`src/rtl/cg_cgg_filt.sv`:
```
// cg_cgg_filt: per-channel f=(a&~b&e)|g, registered and stability-filtered.
// Optional glitch counters: define CG_GLITCH_CNT_EN.
module cg_cgg_filt #(
  parameter int CH     = 4,
  parameter int STABLE = 3,
  parameter int GW     = 8
) (
  input  logic             clk,
  input  logic             rst_n,
  input  logic             en,
  input  logic [CH-1:0]    a,
  input  logic [CH-1:0]    b,
  input  logic [CH-1:0]    e,
  input  logic [CH-1:0]    g,
  output logic [CH-1:0]    w,
  output logic [CH-1:0]    chg,
  output logic [CH*GW-1:0] glitch_cnt
);

  localparam int CW = $clog2(STABLE + 1);
  localparam logic [CW-1:0] LAST = CW'(STABLE - 1);
  localparam logic [CW-1:0] ONE  = CW'(1);

  logic [CH-1:0]         f;
  logic [CH-1:0]         r_q, r_d;
  logic [CH-1:0]         w_q, w_d;
  logic [CH-1:0]         chg_q, chg_d;
  logic [CH-1:0][CW-1:0] cnt_q, cnt_d;

  assign f   = (a & ~b & e) | g;
  assign w   = w_q;
  assign chg = chg_q;

  // Filter next state: count edges where the sample disagrees with w.
  always_comb begin
    r_d   = r_q;
    w_d   = w_q;
    chg_d = '0;
    cnt_d = cnt_q;
    if (en) begin
      r_d = f;
      for (int i = 0; i < CH; i++) begin
        if (r_q[i] == w_q[i]) begin
          cnt_d[i] = '0;
        end else if (cnt_q[i] == LAST) begin
          w_d[i]   = r_q[i];
          cnt_d[i] = '0;
          chg_d[i] = 1'b1;
        end else begin
          cnt_d[i] = cnt_q[i] + ONE;
        end
      end
    end
  end

  // Sample, filter and pulse registers.
  always_ff @(posedge clk or negedge rst_n) begin
    if (!rst_n) begin
      r_q   <= '0;
      w_q   <= '0;
      chg_q <= '0;
      cnt_q <= '0;
    end else begin
      r_q   <= r_d;
      w_q   <= w_d;
      chg_q <= chg_d;
      cnt_q <= cnt_d;
    end
  end

`ifdef CG_GLITCH_CNT_EN
  localparam logic [GW-1:0] GONE = GW'(1);

  logic [CH-1:0][GW-1:0] gc_q, gc_d;

  // A glitch is a pending candidate that reverted; counters saturate.
  always_comb begin
    gc_d = gc_q;
    if (en) begin
      for (int i = 0; i < CH; i++) begin
        if (r_q[i] == w_q[i] && cnt_q[i] != '0
            && gc_q[i] != '1) begin
          gc_d[i] = gc_q[i] + GONE;
        end
      end
    end
  end

  // Glitch counter registers.
  always_ff @(posedge clk or negedge rst_n) begin
    if (!rst_n) begin
      gc_q <= '0;
    end else begin
      gc_q <= gc_d;
    end
  end

  assign glitch_cnt = gc_q;
`else
  assign glitch_cnt = '0;
`endif

endmodule

```
`config.mk`:
```
export PLATFORM = ihp-sg13g2
export DESIGN_NAME = cg_cgg_filt
export DESIGN_NICKNAME = d
export VERILOG_FILES = /design/src/rtl/cg_cgg_filt.sv
export SDC_FILE = /design/constraint.sdc
export NUM_CORES = 1
export LEC_CHECK = 0
export BUFFER_PORTS_ARGS = -buffer_cell sg13g2_buf_2
export CAP_MARGIN = 20
export CELL_PAD_IN_SITES_DETAIL_PLACEMENT = 0
export CELL_PAD_IN_SITES_GLOBAL_PLACEMENT = 2
export CORE_MARGIN = 24
export CORE_UTILIZATION = 29
export DETAILED_ROUTE_END_ITERATION = 8
export GPL_TIMING_DRIVEN = 0
export PLACE_DENSITY_LB_ADDON = 0.15
export SYNTH_ARGS = -nofsm -noshare
export SYNTH_HDL_FRONTEND = slang
export SYNTH_SLANG_ARGS = --single-unit
```
`constraint.sdc`:
```
create_clock -name clk -period 0.8 [get_ports clk]
set_input_delay 0.12 -clock clk [delete_from_list [all_inputs] [get_ports clk]]
set_output_delay 0.12 -clock clk [all_outputs]
set_load 0.02 [all_outputs]
```
## Yosys cells after proc, flatten, opt, wreduce, memory -nomap -nowiden

Cells that the tools add are included.

| operators by class | value |
|---|---|
| bitwise operators | 8 |
| equal/unequal tests | 8 |
| muxes and demuxes | 17 |
| $add $sub $neg | 4 |
| reduce and logical (&&, ||, !) cells | 4 |

Operators by type and width:

| operator | number |
|---|---|
| 2-bit two-way mux | 8 |
| 3-bit AND reduction | 4 |
| 2-bit by 1-bit adder with 2-bit output, second input constant | 4 |
| 4-bit AND | 2 |
| 2-bit equality test, second input constant | 4 |
| 1-bit two-way mux | 8 |
| 1-bit equality test | 4 |
| 4-bit two-way mux | 1 |
| 1-bit inverter | 4 |
| 4-bit inverter | 1 |
| 4-bit bitwise OR | 1 |

| word-level totals | value |
|---|---|
| input bits | 19 |
| register bits | 20 |
| word-level logic and storage cells | 51 |
| output and inout port bits | 40 |

## Longest topological paths before layout

| logic depth | value |
|---|---|
| word-level depth | 4 |
| gate-level depth with buffers | 5 |
| depth with buffers taken out | 3 |

## Worst setup path before layout

OpenSTA, ideal clock, no wires.

| timing | value |
|---|---|
| path kind | register to register |
| start | register w_q[3] (netlist: w[3]) |
| end | register cnt_q[6] (netlist name) |
| clock period less this slack | 665 ps |
| arrival | 548 ps |
| required time | 683 ps |
| path buffers | 0 |
| cell stages (with the launch flop) | 4 |
| slack | 135 ps |
| setup time | 117 ps |
| cells stage by stage | dfrbpq_1 xnor2_1 nor4_1 a21o_1 |

| between the ends | value |
|---|---|
| word-level cells in the longest chain between the ends | 2 |

Ends and longest elaborated chain:

| what | line | source |
|---|---|---|
| from (decl) | 26 | `logic [CH-1:0] w_q, w_d;` |
| from (signal assigned) | 65 | `w_q <= w_d;` |
| 1-bit equality test | 43 | `if (r_q[i] == w_q[i]) begin` |
| 2-bit two-way mux | 43 |  |
| to (signal assigned) | 67 | `cnt_q <= cnt_d;` |
| to (decl) | 28 | `logic [CH-1:0][CW-1:0] cnt_q, cnt_d;` |

Every way passes these cells.
A chain may end at the register's enable or synchronous reset.

## Worst setup path after layout

| timing | value |
|---|---|
| start | register w_q[0] (netlist: w[0]) |
| end | register cnt_q[0] (netlist name) |

The elaborated chain is that of the path after synthesis.

==> flow_metrics.py <==
metrics = {
    "global_routing": {
        "grt_pass1_vias": 838,
        "grt_pass1_wl_um": 6110,
        "grt_use_total": 0.0344,
        "overflow": 0,
        "grt_max_degree": 9,
        "antenna_found_initial": 0,
    },
    "cells_and_area": {
        "synthToLayoutAreaGrowth_pct": 29.0,
        "fillers": 408,
        "final_nets": 196,
        "drive_gt1_frac": 0.206,
        "diodes": 0,
    },
    "yosys": {
        "yosysTopAreaCell": "dfrbpq_1",
        "yosysUniqueCellTypes": 18,
        "synth_top_area_share": 0.507,
        "ys_seq_elements": 20,
        "syn_area_sq_mm": 0.00193,
        "synth.avg_cell_area_sq_um": 17.7,
        "synthTopCellsByArea": "dfrbpq_1 (51%), buf_1 (12%), buf_16 (4.7%)",
        "synth.yosys.seq_area_share": 0.507,
        "yosysWarningCount": 1,
        "netlist_instances": 109,
    },
    "timing": {
        "tightest_slew_ps": 233,
        "rsz0062_at_grt": "no",
        "period_share": 0.860,
        "worst_slack_ps": 112,
        "finalSetupViolations": 0,
        "skew_ps": 2.40,
        "finalHoldViolCount": 0,
        "slew_headroom": 0.907,
        "fin_crit_ps": 688,
        "tns_ps": 0,
        "finalMaxSlewViolations": 0,
        "drv_fanout": 0,
        "holdWs_ps": 118,
        "fmax_ghz": 1.45,
    },
    "clock_tree": {
        "clock_latency_ps": 190,
        "cts_tree": "done",
        "root_buffer": "buf_4",
        "cts-resized-gates": 0,
        "cts_buffer_depth": 2,
        "cts_buffers": 5,
        "cts_hold_buf": 0,
        "cts_setup_buffers": 0,
        "cts.sink_count": 20,
        "clkTransAtPathRegs_ps": 40,
        "cts_max_level": 2,
    },
    "worst_setup_path": {
        "cp_slowest_cell": "dfrbpq_1",
        "crit_path_cell_trace": "xnor2_1, nor4_1, a21o_1",
        "cp_max_fo": 3,
        "arrival_ps": 760,
        "worstSetupPathType": "register to register",
        "critPathLaunchType": "register",
        "cpPeakStageDelay_ps": 200,
        "cp-end-kind": "register",
        "critPathRequiredTime_ps": 870,
    },
    "placement": {
        "hpwl_um": 3440,
        "place.gp.congestion": 0.516,
        "pre_cts_slack_ps": -24.2,
        "portBuffers": 25,
    },
    "route": {
        "wl_um": 4130,
        "wl_per_cell_um": 23.6,
        "drtAntennaViolNets": 0,
        "firstDrtPassIters": 4,
        "drtIter0Drc": 53,
        "viasPerCell": 4.31,
        "num_vias": 754,
        "drc": 0,
    },
    "floorplanning": {
        "dieArea_sq_mm": 0.0168,
        "die_y_um": 130,
        "core_sq_mm": 0.00617,
        "taps": 0,
        "die_x_um": 130,
        "rows": 20,
        "io_pins": 59,
        "start_util": 0.313,
    },
    "outcome": {
        "status": "complete, no violations",
    },
    "power_and_ir_drop": {
        "power.density_mw_per_mm2": 1240,
        "power_w": 0.00309,
        "leakagePower_nw": 239,
        "peakVddDrop_v": 0.00286,
    },
    "hold_path": {
        "hold_path_class": "input pin to register",
    },
    "flow_run": {
        "cap_violations": 0,
    },
}
==> kinds of logic after synthesis <==
family,Yosys count,share of synthesized area
AOI/OAI and AO/OA,16,0.0845
xor gates and xnor gates,4,0.0300
buffers and inverters,36,0.189
DFF,20,0.507
muxes,4,0.0376
other,1,0.00376
and+or+nand+nor,28,0.148
==> flip-flops by register name, indices dropped and copies added (netlist names) <==
register  flops
cnt_q         8
chg           4
w             4
r_q           4
==> cell usage after synthesis, drive strengths merged <==
master,instances
a21oi,8
a21o,5
dfrbpq,20
xnor2,4
mux2,4
inv,1
nor2b,4
o21ai,3
tielo,1
buf,35
nor2,8
nand3b,7
nor4,4
nand2,4
nor3,1
==> metrics by stage <==
stage,area [sq um],instances,utilization
3_3_place_gp,2380,165,0.386
6_report,2490,175,0.404
3_5_place_dp,2420,170,0.392
4_1_cts,2490,175,0.404
5_1_grt,2490,175,0.404
2_1_floorplan,2160,140,-
==> final timing paths <==
kind / start / endpoint / slack, ps / depth (start not counted)
max: w[0] / cnt_q[0] / 110 / 3
min: g[0] / r_q[0] / 120 / 3
max reg2reg: w[0] / cnt_q[0] / 110 / 3
min reg2reg: r_q[0] / r_q[0] / 320 / 2
max in group asynchronous: rst_n / cnt_q[2] / 180 / 3
min in group asynchronous: rst_n / w[0] / 310 / 2
==> final cells by class <==
cell class / instances / area (sq um) / share of cell area
Tie cell: 32 / 232 / 0.0932
Buffer: 35 / 347 / 0.139
Multi-Input combinational cell: 52 / 581 / 0.233
Clock buffer: 5 / 72.6 / 0.0291
Sequential cell: 20 / 980 / 0.393
Inverter: 1 / 18.1 / 0.00728
Timing Repair Buffer: 30 / 263 / 0.106
==> critical path: cells and delay by family, from the launching register on <==
family | cells | cell delay [ps]
AO/OA/AOI/OAI | 1 | 110
XOR/XNOR | 1 | 130
flip-flops | 1 | 200
AND/OR/NAND/NOR | 1 | 140
==> per-layer routing <==
metal	up-vias	wire length (um)	GRT usage
Metal5	-	0	0
Metal1	450	-	-
Metal4	0	17	0
Metal2	300	2390	0.0930
Metal3	4	1720	0.0495
==> placed cells by master (no fill, tap or decap) <==
cell      instances
nor4_2            2
inv_8             1
buf_4             5
nand3b_1          7
buf_2            25
tielo            32
dfrbpq_1         20
mux2_1            4
nand2_1           4
buf_16            2
buf_1            37
a21oi_1           8
nor2b_1           4
a21o_1            5
o21ai_1           3
xnor2_1           4
nor2_1            8
buf_8             1
nor3_1            1
nor4_1            2
==> where the power goes <==
| group | internal (W) | total, W | switching, W |
|---|---|---|---|
| Combinational | 0.000374 | 0.000726 | 0.000353 |
| Clock | 0.000229 | 0.000442 | 0.000213 |
| Sequential | 0.00176 | 0.00192 | 0.000160 |
| Total | 0.00236 | 0.00309 | 0.000726 |
No activity file was read; power rests on OpenSTA's default activity.
